File: config.mk
export PLATFORM = asap7
export DESIGN_NAME = sequential_divider
export DESIGN_NICKNAME = d
export VERILOG_FILES = /design/src/rtl/div_pkg.sv /design/src/rtl/div_step.sv /design/src/rtl/sequential_divider.sv
export SDC_FILE = /design/constraint.sdc
export NUM_CORES = 1
export LEC_CHECK = 0
export ABC_AREA = 1
export BUFFER_PORTS_ARGS = -buffer_cell BUFx2_ASAP7_75t_R
export CORE_MARGIN = 0.75
export CORE_UTILIZATION = 25
export CORNER = TC
export DETAILED_ROUTE_END_ITERATION = 7
export GPL_ROUTABILITY_DRIVEN = 0
export SLEW_MARGIN = 20
export SYNTH_ARGS = -nofsm -noshare
export SYNTH_HDL_FRONTEND = slang
export SYNTH_SLANG_ARGS = --single-unit
File: constraint.sdc
# times in ps, capacitances in fF
create_clock -name clk -period 390 [get_ports clk]
set_clock_uncertainty 5 [all_clocks]
set_input_delay 78 -clock clk [delete_from_list [all_inputs] [get_ports clk]]
set_output_delay 78 -clock clk [all_outputs]
set_load 1 [all_outputs]
File: src/rtl/div_pkg.sv
// Shared types and sizing for the sequential restoring divider.
// Imported by the step datapath and the divider top level.
package div_pkg;

  localparam int DEF_WIDTH = 8;

  localparam int CNT_W = $clog2(2 * DEF_WIDTH);

  typedef enum logic {
    IDLE,
    RUN
  } div_state_e;

  function automatic int cnt_width(input int w);
    return (w > 1) ? $clog2(2 * w) : 1;
  endfunction

endpackage

File: src/rtl/div_step.sv
// One restoring division step: shift a dividend bit into the
// partial remainder, subtract the divisor when it fits.
module div_step
  import div_pkg::*;
#(
  parameter int WIDTH = DEF_WIDTH
) (
  input  logic [WIDTH:0]   rem_i,
  input  logic             bit_i,
  input  logic [WIDTH-1:0] divisor_i,
  output logic [WIDTH:0]   rem_o,
  output logic             q_o
);

  logic [WIDTH+1:0] wide;
  logic [WIDTH+1:0] dvs_ext;

  assign wide    = {rem_i, bit_i};
  assign dvs_ext = {2'b00, divisor_i};
  assign q_o     = (wide >= dvs_ext);

  // The running remainder stays below the divisor, so the
  // result always fits back into WIDTH+1 bits.
  assign rem_o = q_o ? (WIDTH+1)'(wide - dvs_ext)
                     : (WIDTH+1)'(wide);

endmodule

File: src/rtl/sequential_divider.sv
// Unsigned 2W/W restoring divider, one quotient bit per clock,
// sharing the start/ready handshake of the shift-add multiplier.
module sequential_divider
  import div_pkg::*;
#(
  parameter int WIDTH = DEF_WIDTH
) (
  input  logic               clk,
  input  logic               reset,
  input  logic               start,
  input  logic [2*WIDTH-1:0] dividend,
  input  logic [WIDTH-1:0]   divisor,
  output logic               ready,
  output logic               done,
  output logic [2*WIDTH-1:0] quotient,
  output logic [WIDTH-1:0]   remainder,
  output logic               div_by_zero
);

  localparam int CW = cnt_width(WIDTH);
  localparam int DW = 2 * WIDTH;

  div_state_e     state_q;
  logic [CW-1:0]  cnt_q;
  logic [WIDTH:0] rem_q;
  logic [DW-1:0]  dq_q;
  logic [WIDTH-1:0] dvs_q;
  logic [DW-1:0]  quo_q;
  logic [WIDTH-1:0] rmd_q;
  logic           dbz_q;
  logic           done_q;
  logic           ready_q;

  logic [WIDTH:0] rem_d;
  logic           qbit_d;
  logic [DW-1:0]  dq_d;

  div_step #(.WIDTH(WIDTH)) u_step (
    .rem_i     (rem_q),
    .bit_i     (dq_q[DW-1]),
    .divisor_i (dvs_q),
    .rem_o     (rem_d),
    .q_o       (qbit_d)
  );

  // Dividend drains out the top while quotient bits fill the bottom.
  assign dq_d = {dq_q[DW-2:0], qbit_d};

  // Control FSM, working registers and registered results.
  always_ff @(posedge clk or negedge reset) begin
    if (!reset) begin
      state_q <= IDLE;
      cnt_q   <= '0;
      rem_q   <= '0;
      dq_q    <= '0;
      dvs_q   <= '0;
      quo_q   <= '0;
      rmd_q   <= '0;
      dbz_q   <= 1'b0;
      done_q  <= 1'b0;
      ready_q <= 1'b1;
    end else begin
      done_q <= 1'b0;
      unique case (state_q)
        IDLE: begin
          if (start) begin
            if (divisor == '0) begin
              done_q <= 1'b1;
              quo_q  <= '1;
              rmd_q  <= dividend[WIDTH-1:0];
              dbz_q  <= 1'b1;
            end else begin
              state_q <= RUN;
              ready_q <= 1'b0;
              dvs_q   <= divisor;
              dq_q    <= dividend;
              rem_q   <= '0;
              cnt_q   <= CW'(DW - 1);
            end
          end
        end
        RUN: begin
          rem_q <= rem_d;
          dq_q  <= dq_d;
          cnt_q <= cnt_q - 1'b1;
          if (cnt_q == '0) begin
            state_q <= IDLE;
            ready_q <= 1'b1;
            done_q  <= 1'b1;
            quo_q   <= dq_d;
            rmd_q   <= rem_d[WIDTH-1:0];
            dbz_q   <= 1'b0;
          end
        end
        default: state_q <= IDLE;
      endcase
    end
  end

  assign ready       = ready_q;
  assign done        = done_q;
  assign quotient    = quo_q;
  assign remainder   = rmd_q;
  assign div_by_zero = dbz_q;

endmodule

# Word-level counts from Yosys, hierarchy flattened
# Index checks and enable logic that the tools add are counted.
[word_totals]
regBits = 65
output_inout_bits = 27
[op_classes]
n_addsub = 2
magnitude_cmp = 1
eq_ne = 4
n_mux = 34
bitwise = 2
n_reduce_logical = 6
[ops]
columns = ["op", "count"]
rows = [
  ["16-bit 2-to-1 mux", 5],
  ["16-bit case mux with 2 select lines", 2],
  ["9-bit 2-to-1 mux", 3],
  ["8-bit 2-to-1 mux", 3],
  ["9-bit case mux with 2 select lines", 1],
  ["8-bit case mux with 2 select lines", 1],
  ["1-bit 2-to-1 mux", 12],
  ["10-bit by 8-bit greater-or-equal comparator with 1-bit output", 1],
  ["3-bit AND reduction", 3],
  ["9-bit by 8-bit subtractor with 9-bit output", 1],
  ["8-bit zero test", 1],
  ["4-bit 2-to-1 mux", 2],
  ["1-bit case mux with 2 select lines", 4],
  ["4-bit case mux with 2 select lines", 1],
  ["2-bit != test, second input constant", 3],
  ["4-bit zero test", 1],
  ["4-bit by 1-bit subtractor with 4-bit output, second input constant", 1],
  ["2-bit by 1-bit != test with 1-bit output, second input constant", 1],
  ["1-bit inverter", 2],
  ["2-bit AND reduction", 1],
]

# Longest topological paths before layout
# Gate-level depths: netlist of run 1.
[logic_depth]
ltp_word = 4
mapped_depth = 11

# By module
# A second synthesis of run 1 with hierarchy kept.
[unflattened]
cells_unflattened = 457
area_unflattened_um2 = 62.169
[modules_own_cells]
columns = ["module", "instances", "cells_per_inst", "area_each_um2", "seq_area_each_um2"]
rows = [
  ["sequential_divider", 1, 348, 51.365, 24.640],
  ["div_step", 1, 109, 10.804, 0.000],
]

# Worst setup path before layout of run 1
# OpenSTA, ideal clock, no wires.
[synth_timing]
kind = "register -> register"
start = "register dq_q[15]"
end = "register rem_q[7]"
setup_ps = 28.5
t_arrival_ps = 294.0
required_ps = 356.5
setup_slack_ps = 62.5
stages_incl_launch_ff = 12
path_buffers = 0
period_less_slack_ps = 327.5
cell_sequence = "DFFASRHQNx1 -> INVx1 -> NOR2x1 -> FAx1 -> INVx1 -> NOR2x1 -> OAI21x1 -> OAI21x1 -> OAI21x1 -> AOI21x1 -> NOR2x1 -> OAI21x1"
[synth_between]
elab_chain_len = 3
[synth_rtl]
columns = ["item", "line", "rtl"]
rows = [
  ["start: declaration", "sequential_divider.sv:26", "logic [DW-1:0] dq_q;"],
  ["start signal: assignment", "sequential_divider.sv:76", "dq_q <= dividend;"],
  ["start signal: assignment", "sequential_divider.sv:84", "dq_q <= dq_d;"],
  ["9-bit by 8-bit subtractor with 9-bit output / 10-bit by 8-bit greater-or-equal comparator with 1-bit output (equally long branches)", "div_step.sv:24, div_step.sv:20", ""],
  ["9-bit 2-to-1 mux *", "div_step.sv:24", "assign rem_o = q_o ? (WIDTH+1)'(wide - dvs_ext)"],
  ["9-bit case mux with 2 select lines *", "sequential_divider.sv:64", "unique case (state_q)"],
  ["end signal: assignment", "sequential_divider.sv:83", "rem_q <= rem_d;"],
  ["end: declaration", "sequential_divider.sv:25", "logic [WIDTH:0] rem_q;"],
]
# Mark *: on every way between the ends. The rest lies on a longest branch, timed or not.
# A chain may end at the register's enable or synchronous reset.

# Worst setup path in the final report of run 1
[layout_timing]
start = "register dq_q[15]"
end = "register rmd_q[7], in the netlist remainder[7]"
[layout_between]
elab_chain_len = 4
[layout_rtl]
columns = ["item", "line", "rtl"]
rows = [
  ["9-bit by 8-bit subtractor with 9-bit output / 10-bit by 8-bit greater-or-equal comparator with 1-bit output (equally long branches)", "div_step.sv:24, div_step.sv:20", ""],
  ["9-bit 2-to-1 mux *", "div_step.sv:24", ""],
  ["8-bit 2-to-1 mux *", "sequential_divider.sv:86", "if (cnt_q == '0) begin"],
  ["8-bit case mux with 2 select lines *", "sequential_divider.sv:64", ""],
  ["end signal: assignment", "sequential_divider.sv:70", "rmd_q <= dividend[WIDTH-1:0];"],
  ["end signal: assignment", "sequential_divider.sv:91", "rmd_q <= rem_d[WIDTH-1:0];"],
  ["end: declaration", "sequential_divider.sv:29", "logic [WIDTH-1:0] rmd_q;"],
]
# Mark *: on every way between the ends. The rest lies on a longest branch, timed or not. The select of a mux whose other input is x is not followed.

==> results of run 1 <==
==> state kept, by name, indices dropped and copies added, names as in the netlist <==
register and flops:
div_by_zero 1, ready 1, dq_q 16, state_q 1
remainder 8, done 1, rem_q 9, cnt_q 4
quotient 16, dvs_q 8
==> cell type report <==
cell class	count	share of cell area (%)
timing repair buffer	60	6.85
inverter	66	4.43
sequential	65	36.7
clock inverter	5	0.696
clock buffer	11	1.89
multi-input combinational	252	40.4
tap	110	4.78
tie	65	4.24
==> cells in the mapped netlist, types with 7 or more instances <==
library cell	n	share of area, %
DFFASRHQNx1	65	43
INVx1	63	4.8
NOR2x1	52	8.0
AO21x1	43	6.6
OAI21x1	27	5.5
AND2x2	26	4.0
NAND2x1	26	4.0
AOI21x1	21	4.3
OA21x2	12	2.2
BUFx2	9	1.2
XOR2x2	9	2.5
AOI22x1	8	2.0
AOI221x1	7	2.5
BUFx6f	7	1.8
XNOR2x2	7	2.0
==> how the worst min path moves through the flow <==
stage          cells after the start                  endpoint  slack [ps]
2_1_floorplan                      0         ready$_DFFE_PN1P_          46
3_3_place_gp                       1  quotient[11]$_DFFE_PN0P_          52
3_5_place_dp                       1  quotient[11]$_DFFE_PN0P_          52
4_1_cts                            2      dvs_q[3]$_DFFE_PN0P_          27
5_1_grt                            2      dvs_q[7]$_DFFE_PN0P_          24
6_report                           2      dq_q[10]$_DFFE_PN0P_          27
==> kinds of logic after synthesis <==
family	count (synthesis)
compound gates	119
xor+xnor	18
fa+ha+maj	1
buf+inv	86
flops	65
other cells	1
simple gates	114
==> routing by layer <==
layer | up-vias | global-route usage, %
M5 | 0 | 1.95
M7 | - | 0
M2 | 2082 | 11.2
M3 | 140 | 9.99
M4 | 43 | 1.40
M1 | 1438 | -
M6 | 0 | 0
==> worst register-to-register path, stage delays in order, from the launching register on <==
cell         delay (ps)
DFFASRHQNx1          72
INVx1                25
NOR2x1               22
FAx1                 36
INVx1                24
NOR2x1               16
OAI21x1              11
OAI21x1              29
OAI21x1              31
AOI21x1              24
NOR2x1               20
AOI21x1              15
==> where the power goes <==
part           leakage [nW]  switching [W]  internal (W)
logic                  27.7       0.000502      0.000405
clock network          2.11      0.0000783     0.0000653
registers              11.6       0.000105      0.000349
==> through the flow <==
stage	hold WS [ps]	total power (W)	utilization, %	cells
final	27.0	0.00150	30.0	634
after global routing	23.9	0.00158	30.0	634
after CTS	27.2	0.00152	30.0	634
after detailed placement	52.1	0.00138	29.2	618
after global placement	52.3	0.00136	29.2	618
after floorplan	46.3	0.00127	-	468
==> flow_metrics.env, run 1 <==
export IMPL_synth_cell_type_count=31
export IMPL_grt_pass1_vias=3671
export IMPL_first_iter_violations=79
export IMPL_yosys_area_share_adder_pct=0.359
export IMPL_r2r_end="remainder[7]$_DFFE_PN0P_"
export IMPL_layout_common_cells="DFFASRHQNx1 (65), TIEHIx1 (65), INVx1 (63), BUFx2 (53), NOR2x1 (52)"
export IMPL_htreeDepth=3
export IMPL_worstHoldPathType="input pin to async pin"
export IMPL_routedLengthm2_microns=443
export IMPL_synthArstFlopShare_pct=100
export IMPL_synth_seq_cells=65
export IMPL_cp_depth=11
export IMPL_clockBufferDepth=2
export IMPL_core_sq_um=224
export IMPL_dpl_worst_slack_ps=43.1
export IMPL_crit_chain="INVx1 -> NOR2x1 -> FAx1 -> INVx1 -> NOR2x1 -> OAI21x1 -> OAI21x1 -> OAI21x1 -> AOI21x1 -> NOR2x1 -> AOI21x1"
export IMPL_hold_viol_final=0
export IMPL_syn_cell_area_sq_um=56.9
export IMPL_post_dp_hpwl_microns=844
export IMPL_regArea_sq_um=24.6
export IMPL_cts_made_buffers=9
export IMPL_antenna_cells=0
export IMPL_tns_ps=0
export IMPL_cts_root_buf="BUFx4"
export IMPL_first_pass_iters=3
export IMPL_layout_drive_gt1_share_pct=26.3
export IMPL_crit_path_end_kind="flip-flop"
export IMPL_rows=55
export IMPL_vias=3703
export IMPL_rr_worst_depth=11
export IMPL_synth_comb_area_leader="compound AO/OA/AOI/OAI gates"
export IMPL_syn_inst=404
export IMPL_rsz0062_at_grt="false"
export IMPL_critPathLaunch="dq_q[15]$_DFFE_PN0P_"
export IMPL_worstMarginPinSlew_ps=124
export IMPL_critPathMaxStageDelay_ps=72
export IMPL_reg2reg_from="dq_q[15]$_DFFE_PN0P_"
export IMPL_power_density_nw_per_um2=22400
export IMPL_outcome="complete, no violations"
export IMPL_grt_pass1_wl_mm=1.79
export IMPL_min_period_ps=344
export IMPL_dr_wl_m4_microns=54
export IMPL_fin_ws_ps=45.7
export IMPL_avgSynthCellArea_sq_um=0.141
export IMPL_multiInputGateArea_sq_um=27.1
export IMPL_start_kind="flip-flop"
export IMPL_routed_top_layer="M5"
export IMPL_die_h_microns=16.6
export IMPL_io_pins=54
export IMPL_area_growth_pct=17.9
export IMPL_crit_required_ps=432
export IMPL_viasPerCell=5.84
export IMPL_ant_nets=0
export IMPL_ys_warn_count=1
export IMPL_grt_max_degree=66
export IMPL_path_delay_family="compound AO/OA/AOI/OAI gates"
export IMPL_drc=0
export IMPL_m3_wirelength_microns=545
export IMPL_cts_setup_buffers=0
export IMPL_grtUsageTotal_pct=5.02
export IMPL_synthSimpleGateAreaFrac_pct=18.7
export IMPL_cap_violations=0
export IMPL_leakage_nw=41.4
export IMPL_die_area_sq_um=275
export IMPL_worst_path_max_fanout=4
export IMPL_ctsHoldBuffers=0
export IMPL_synth_compound_area_share_pct=23.4
export IMPL_arrival_ps=386
export IMPL_synth_main_ff_cell="DFFASRHQNx1"
export IMPL_die_w_microns=16.6
export IMPL_relSlewSlack_pct=61.1
export IMPL_finalInstanceArea_sq_um=67.1
export IMPL_clock_sinks=65
export IMPL_wl_mm=1.09
export IMPL_cts_resized=0
export IMPL_r2r_slack_ps=46
export IMPL_final_nets=547
export IMPL_cts_tree="done"
export IMPL_cp_endpoint="remainder[7]$_DFFE_PN0P_"
export IMPL_insertion_delay_ps=64
export IMPL_seq_area_frac_synth_pct=43.3
export IMPL_initial_core_util_pct=25.4
export IMPL_synth_xor_area_share_pct=5.12
export IMPL_clkTransAtPathRegs_ps=23
export IMPL_overflow=0
export IMPL_slew_viol_final=0
export IMPL_fin_crit_sh_pct=88.3
export IMPL_cp_slowest_cell="DFFASRHQNx1"
export IMPL_port_buffers=53
export IMPL_max_freq_mhz=2900
export IMPL_placed_area_sq_um=65.3
export IMPL_nFillCells=1033
export IMPL_wl_per_cell_microns=1.71
export IMPL_worstSetupPathType="flip-flop to flip-flop"
export IMPL_finalSetupViolCount=0
export IMPL_worst_path_buf_inv=2
export IMPL_vdd_ir_drop_worst_v=0.00470
No activity file was read; power rests on OpenSTA's default activity.
==> inputs of run 2 (changes only) <==
--- a/config.mk
+++ b/config.mk
@@ -12,6 +12,7 @@
 export CORNER = TC
 export DETAILED_ROUTE_END_ITERATION = 7
 export GPL_ROUTABILITY_DRIVEN = 0
+export RECOVER_POWER = 100
 export SLEW_MARGIN = 20
 export SYNTH_ARGS = -nofsm -noshare
 export SYNTH_HDL_FRONTEND = slang
==> run 2 against run 1 <==
Net effect:
- critical path depth down 1
- register-to-register slack lost 3 ps
- wire length increased by 0.64%
- power decreased by 0.59%
- sequential share of layout area grew 0.25 points
- clock-buffer cell count is the same
- hold slack better by 1.6 ps
- largest cell class unchanged
- largest power group unchanged
- critical path type unchanged
==> flow_metrics.env, run 2 (synthesis gave the netlist of run 1 again) <==
export IMPL_grt_pass1_wl_mm=1.79
export IMPL_max_freq_mhz=2880
export IMPL_worstSetupPathType="flip-flop to flip-flop"
export IMPL_share_comb_of_total_power_pct=60.1
export IMPL_cts_resized=0
export IMPL_finalInstanceArea_sq_um=66.6
export IMPL_layout_common_cells="DFFASRHQNx1 (65), TIEHIx1 (65), INVx1 (64), BUFx2 (58), NOR2x1 (52)"
export IMPL_crit_path_end_kind="flip-flop"
export IMPL_cts_root_buf="BUFx4"
export IMPL_dr_wl_m4_microns=55
export IMPL_htreeDepth=3
export IMPL_p_sw_w=0.000681
export IMPL_cts_setup_buffers=0
export IMPL_grt_pass1_vias=3671
export IMPL_finalSetupViolCount=0
export IMPL_intPower_w=0.000815
export IMPL_rows=55
export IMPL_cts_tree="done"
export IMPL_critPathMaxStageDelay_ps=72
export IMPL_core_sq_um=224
export IMPL_antenna_cells=0
export IMPL_die_h_microns=16.6
export IMPL_path_delay_family="compound AO/OA/AOI/OAI gates"
export IMPL_placed_area_sq_um=65.3
export IMPL_io_pins=54
export IMPL_power_density_nw_per_um2=22400
export IMPL_start_kind="flip-flop"
export IMPL_die_area_sq_um=275
export IMPL_ctsHoldBuffers=0
export IMPL_cp_slowest_cell="DFFASRHQNx1"
export IMPL_grtUsageTotal_pct=5.02
export IMPL_clockBufferDepth=2
export IMPL_area_growth_pct=17.1
export IMPL_slew_viol_final=0
export IMPL_viasPerCell=5.86
export IMPL_ant_nets=0
export IMPL_swShare_pct=45.5
export IMPL_min_period_ps=348
export IMPL_routedLengthm2_microns=443
export IMPL_place_inst=618
export IMPL_drc=0
export IMPL_clkTransAtPathRegs_ps=23
export IMPL_leakage_nw=40.6
export IMPL_m3_wirelength_microns=552
export IMPL_wl_mm=1.09
export IMPL_post_dp_hpwl_microns=844
export IMPL_clkPwrFrac_pct=9.6
export IMPL_rsz0062_at_grt="false"
export IMPL_insertion_delay_ps=64
export IMPL_first_pass_iters=2
export IMPL_outcome="complete, no violations"
export IMPL_wl_per_cell_microns=1.72
export IMPL_arrival_ps=399
export IMPL_initial_core_util_pct=25.4
export IMPL_relSlewSlack_pct=10.4
export IMPL_layout_drive_gt1_share_pct=25.8
export IMPL_worstHoldPathType="input pin to flip-flop"
export IMPL_crit_required_ps=441
export IMPL_cap_violations=0
export IMPL_cpMostUsedCell="OAI21x1"
export IMPL_final_nets=547
export IMPL_crit_chain="INVx1 -> NOR2x1 -> FAx1 -> INVx1 -> NOR2x1 -> OAI21x1 -> OAI21x1 -> NOR3x1 -> AOI22x1 -> OAI21x1"
export IMPL_vdd_ir_drop_worst_v=0.00470
export IMPL_worstMarginPinSlew_ps=287
export IMPL_vias=3716
export IMPL_grt_max_degree=66
export IMPL_port_buffers=53
export IMPL_routed_top_layer="M5"
export IMPL_stdcell_count=634
export IMPL_hold_viol_final=0
export IMPL_clock_sinks=65
export IMPL_overflow=0
export IMPL_nFillCells=1042
export IMPL_worst_path_max_fanout=7
export IMPL_die_w_microns=16.6
export IMPL_cts_made_buffers=9
export IMPL_sequentialPowerShare_pct=30.3
export IMPL_fin_crit_sh_pct=89.1
export IMPL_tns_ps=0
export IMPL_worst_path_buf_inv=2
export IMPL_first_iter_violations=94
run 2: routing by layer:
layer | vias up | track usage (%)
M3 | 140 | 9.99
M7 | - | 0
M5 | 0 | 1.95
M2 | 2093 | 11.2
M4 | 44 | 1.40
M6 | 0 | 0
M1 | 1439 | -
run 2: through the flow:
stage | total power [W] | utilization (%) | hold slack (ps) | setup WS, ps
floorplan | 0.00127 | - | 46.3 | 62.5
global placement | 0.00136 | 29.2 | 52.3 | 48.6
detailed placement | 0.00138 | 29.2 | 52.1 | 43.1
CTS | 0.00152 | 30.0 | 27.2 | 44.3
global route | 0.00157 | 29.8 | 23.9 | 20.6
finish | 0.00150 | 29.8 | 28.6 | 42.3
run 2: layout make-up:
class	instances	area [sq um]	share of cell area [%]
clock buffers	11	1.27	1.90
clock inverters	5	0.467	0.700
inverters	66	2.96	4.44
multi-input cells	252	26.8	40.3
flip-flops and latches	65	24.6	37.0
well taps	110	3.21	4.81
tie cells	65	2.84	4.27
repair buffers	60	4.40	6.61
run 2: power by group through the flow:
stage	combinational, W	clock [W]	sequential (W)
2_1_floorplan	0.000846	0	0.000424
3_3_place_gp	0.000904	0	0.000460
3_5_place_dp	0.000914	0	0.000461
4_1_cts	0.000917	0.000147	0.000455
5_1_grt	0.000952	0.000153	0.000462
6_report	0.000898	0.000144	0.000454
run 2: path summary, 6_finish.rpt:
path | startpoint | endpoint | slack, ps | cells after the start
hold / removal | divisor[7] | dvs_q[7]$_DFFE_PN0P_ | 29 | 2
min in group asynchronous | reset | dq_q[10]$_DFFE_PN0P_ | 85 | 2
max in group asynchronous | reset | ready$_DFFE_PN1P_ | 186 | 2
setup reg to reg | dq_q[15]$_DFFE_PN0P_ | rem_q[1]$_DFFE_PN0P_ | 42 | 10
hold reg to reg | quotient[11]$_DFFE_PN0P_ | quotient[11]$_DFFE_PN0P_ | 51 | 1
setup / recovery | dq_q[15]$_DFFE_PN0P_ | rem_q[1]$_DFFE_PN0P_ | 42 | 10
==> inputs of run 3 (changes only) <==
--- a/config.mk
+++ b/config.mk
@@ -5,7 +5,6 @@
 export SDC_FILE = /design/constraint.sdc
 export NUM_CORES = 1
 export LEC_CHECK = 0
-export ABC_AREA = 1
 export BUFFER_PORTS_ARGS = -buffer_cell BUFx2_ASAP7_75t_R
 export CORE_MARGIN = 0.75
 export CORE_UTILIZATION = 25
==> constraint.sdc (replaced) <==
# times in ps, capacitances in fF
create_clock -name clk -period 400 [get_ports clk]
set_clock_uncertainty 5 [all_clocks]
set_input_delay 80 -clock clk [delete_from_list [all_inputs] [get_ports clk]]
set_output_delay 80 -clock clk [all_outputs]
set_load 1 [all_outputs]
==> run 3 against run 2 <==
Net effect:
- sequential share of layout area is 2.0 points higher
- clock-buffer cell count is 1 lower
- hold slack better by 0.50 ps
- synthesized cell count is 15% lower
- via count hardly changed
- critical endpoint is now rem_q[6]$_DFFE_PN0P_
==> flow_metrics.env, run 3 <==
export IMPL_worst_path_max_fanout=5
export IMPL_clockBufferDepth=2
export IMPL_rr_worst_depth=10
export IMPL_rsz0062_at_grt="false"
export IMPL_relSlewSlack_pct=37.1
export IMPL_area_growth_pct=22.4
export IMPL_synth_compound_area_share_pct=24.2
export IMPL_cts_tree="done"
export IMPL_cts_setup_buffers=0
export IMPL_synth_xor_area_share_pct=5.05
export IMPL_vias=3713
export IMPL_slew_viol_final=0
export IMPL_clock_sinks=65
export IMPL_layout_drive_gt1_share_pct=33.6
export IMPL_vdd_ir_drop_worst_v=0.00444
export IMPL_netlist_area_leader_share_pct=47.7
export IMPL_avgSynthCellArea_sq_um=0.150
export IMPL_viasPerCell=6.45
export IMPL_seq_area_frac_synth_pct=47.7
export IMPL_synth_comb_area_leader="compound AO/OA/AOI/OAI gates"
export IMPL_synthArstFlopShare_pct=100
export IMPL_core_sq_um=206
export IMPL_start_kind="flip-flop"
export IMPL_leakage_nw=39.8
export IMPL_hold_viol_final=0
export IMPL_synth_common_cells="DFFASRHQNx1 (65), INVx1 (58), AO21x1 (24)"
export IMPL_worstMarginPinSlew_ps=201
export IMPL_routedLengthm2_microns=444
export IMPL_grt_max_degree=49
export IMPL_grtUsageTotal_pct=5.78
export IMPL_ys_warn_count=1
export IMPL_wl_mm=1.15
export IMPL_synth_main_ff_cell="DFFASRHQNx1"
export IMPL_worstSetupPathType="flip-flop to flip-flop"
export IMPL_arrival_ps=413
export IMPL_final_core_util_pct=30.8
export IMPL_drc=0
export IMPL_synth_top_area_cell="DFFASRHQNx1"
export IMPL_syn_cell_area_sq_um=51.7
export IMPL_ant_nets=0
export IMPL_synthSimpleGateAreaFrac_pct=14.6
export IMPL_yosys_area_share_adder_pct=0.903
export IMPL_synth_seq_cells=65
export IMPL_worstHoldPathType="input pin to async pin"
export IMPL_wl_per_cell_microns=2.00
export IMPL_first_pass_iters=4
export IMPL_die_area_sq_um=252
export IMPL_final_nets=493
export IMPL_fin_crit_sh_pct=94.1
export IMPL_crit_path_end_kind="flip-flop"
export IMPL_io_pins=54
export IMPL_overflow=0
export IMPL_dr_wl_m4_microns=104
export IMPL_die_h_microns=15.9
export IMPL_finalSetupViolCount=0
export IMPL_cts_made_buffers=9
export IMPL_grt_pass1_wl_mm=1.81
export IMPL_die_w_microns=15.9
export IMPL_layout_common_cells="DFFASRHQNx1 (65), TIEHIx1 (65), INVx1 (58), BUFx2 (58), AO21x1 (24)"
export IMPL_power_density_nw_per_um2=20000
export IMPL_first_iter_violations=51
export IMPL_syn_inst=345
export IMPL_grt_pass1_vias=3467
export IMPL_port_buffers=53
export IMPL_clkTransAtPathRegs_ps=26
export IMPL_min_period_ps=376
export IMPL_crit_required_ps=436
export IMPL_m3_wirelength_microns=570
export IMPL_initial_core_util_pct=25.1
export IMPL_antenna_cells=0
export IMPL_cap_violations=0
export IMPL_tns_ps=0
export IMPL_post_dp_hpwl_microns=868
export IMPL_max_freq_mhz=2660
export IMPL_outcome="complete, no violations"
export IMPL_rows=53
export IMPL_ctsHoldBuffers=0
export IMPL_synth_cell_type_count=43
export IMPL_insertion_delay_ps=64
export IMPL_synth_most_common_cell="DFFASRHQNx1"
export IMPL_cts_root_buf="BUFx4"
export IMPL_synth_area_leaders="DFFASRHQNx1 (48%), INVx1 (4.9%), AO21x1 (4.1%)"
export IMPL_nFillCells=970
export IMPL_cts_resized=0
export IMPL_htreeDepth=3
[run 3: worst paths after layout]
kind                                           start                   end  slack [ps]
worst max-delay path            dvs_q[0]$_DFFE_PN0P_  rem_q[6]$_DFFE_PN0P_          24
worst min-delay path                           reset        done$_DFF_PN0_          29
worst max register to register  dvs_q[0]$_DFFE_PN0P_  rem_q[6]$_DFFE_PN0P_          24
worst min register to register  rem_q[8]$_DFFE_PN0P_  rem_q[8]$_DFFE_PN0P_          53
max in group asynchronous                      reset  dvs_q[3]$_DFFE_PN0P_         223
min in group clk                          divisor[7]  dvs_q[7]$_DFFE_PN0P_          29
[run 3: worst max-delay path, cell delays in order, from the launching register on]
cell and delay (ps):
DFFASRHQNx1 70, INVx1 24, AND2x2 27, FAx1 25, MAJx2 37, MAJx2 35
AOI211x1 43, BUFx2 39, NAND2x1 10, OA21x2 21, OAI22x1 14
[run 3: metrics by stage]
| step | instances | setup WS, ps | hold WS, ps | total power [W] | cell area, sq um |
|---|---|---|---|---|---|
| floorplan | 409 | 43.1 | 48.3 | 0.00100 | 54.5 |
| global placement | 560 | 14.4 | 53.8 | 0.00112 | 61.0 |
| detailed placement | 560 | 11.0 | 54.0 | 0.00113 | 61.0 |
| CTS | 576 | 29.8 | 28.0 | 0.00127 | 63.4 |
| global route | 576 | 10.3 | 26.7 | 0.00132 | 63.3 |
| finish | 576 | 23.5 | 29.1 | 0.00127 | 63.3 |
[run 3: kinds of logic after synthesis]
| logic type | after synthesis |
|---|---|
| flip-flops | 65 |
| AND/OR/NAND/NOR | 82 |
| adder cells (fa/ha/maj) | 3 |
| other | 1 |
| AO/OA/AOI/OAI | 102 |
| XOR/XNOR | 16 |
| buffers and inverters | 76 |
[run 3: final cells by class]
| class | count | area [sq um] | share of cell area (%) |
|---|---|---|---|
| timing repair buffer | 61 | 4.49 | 7.10 |
| clock buffer | 10 | 1.12 | 1.77 |
| tie | 65 | 2.84 | 4.49 |
| multi-input combinational | 203 | 23.1 | 36.5 |
| inverter | 60 | 2.65 | 4.19 |
| clock inverter | 6 | 1.33 | 2.10 |
| sequential | 65 | 24.6 | 38.9 |
| tap | 106 | 3.09 | 4.88 |
[run 3: per-layer routing]
layer | vias to the layer above | GRT usage, % | share of wire [%]
M1 | 1350 | - | -
M2 | 2097 | 13.0 | 39
M7 | - | 0 | 0
M6 | 0 | 0 | 0
M5 | 0 | 1.65 | 2.9
M4 | 42 | 2.15 | 9.0
M3 | 224 | 11.5 | 49
[run 3: where the power goes]
part           switching (W)  total, W  leakage, nW  internal [W]
clock network      0.0000858  0.000148         2.26     0.0000619
registers          0.0000738  0.000409         12.0      0.000335
logic               0.000336  0.000710         25.5      0.000374
total               0.000495   0.00127         39.8      0.000771
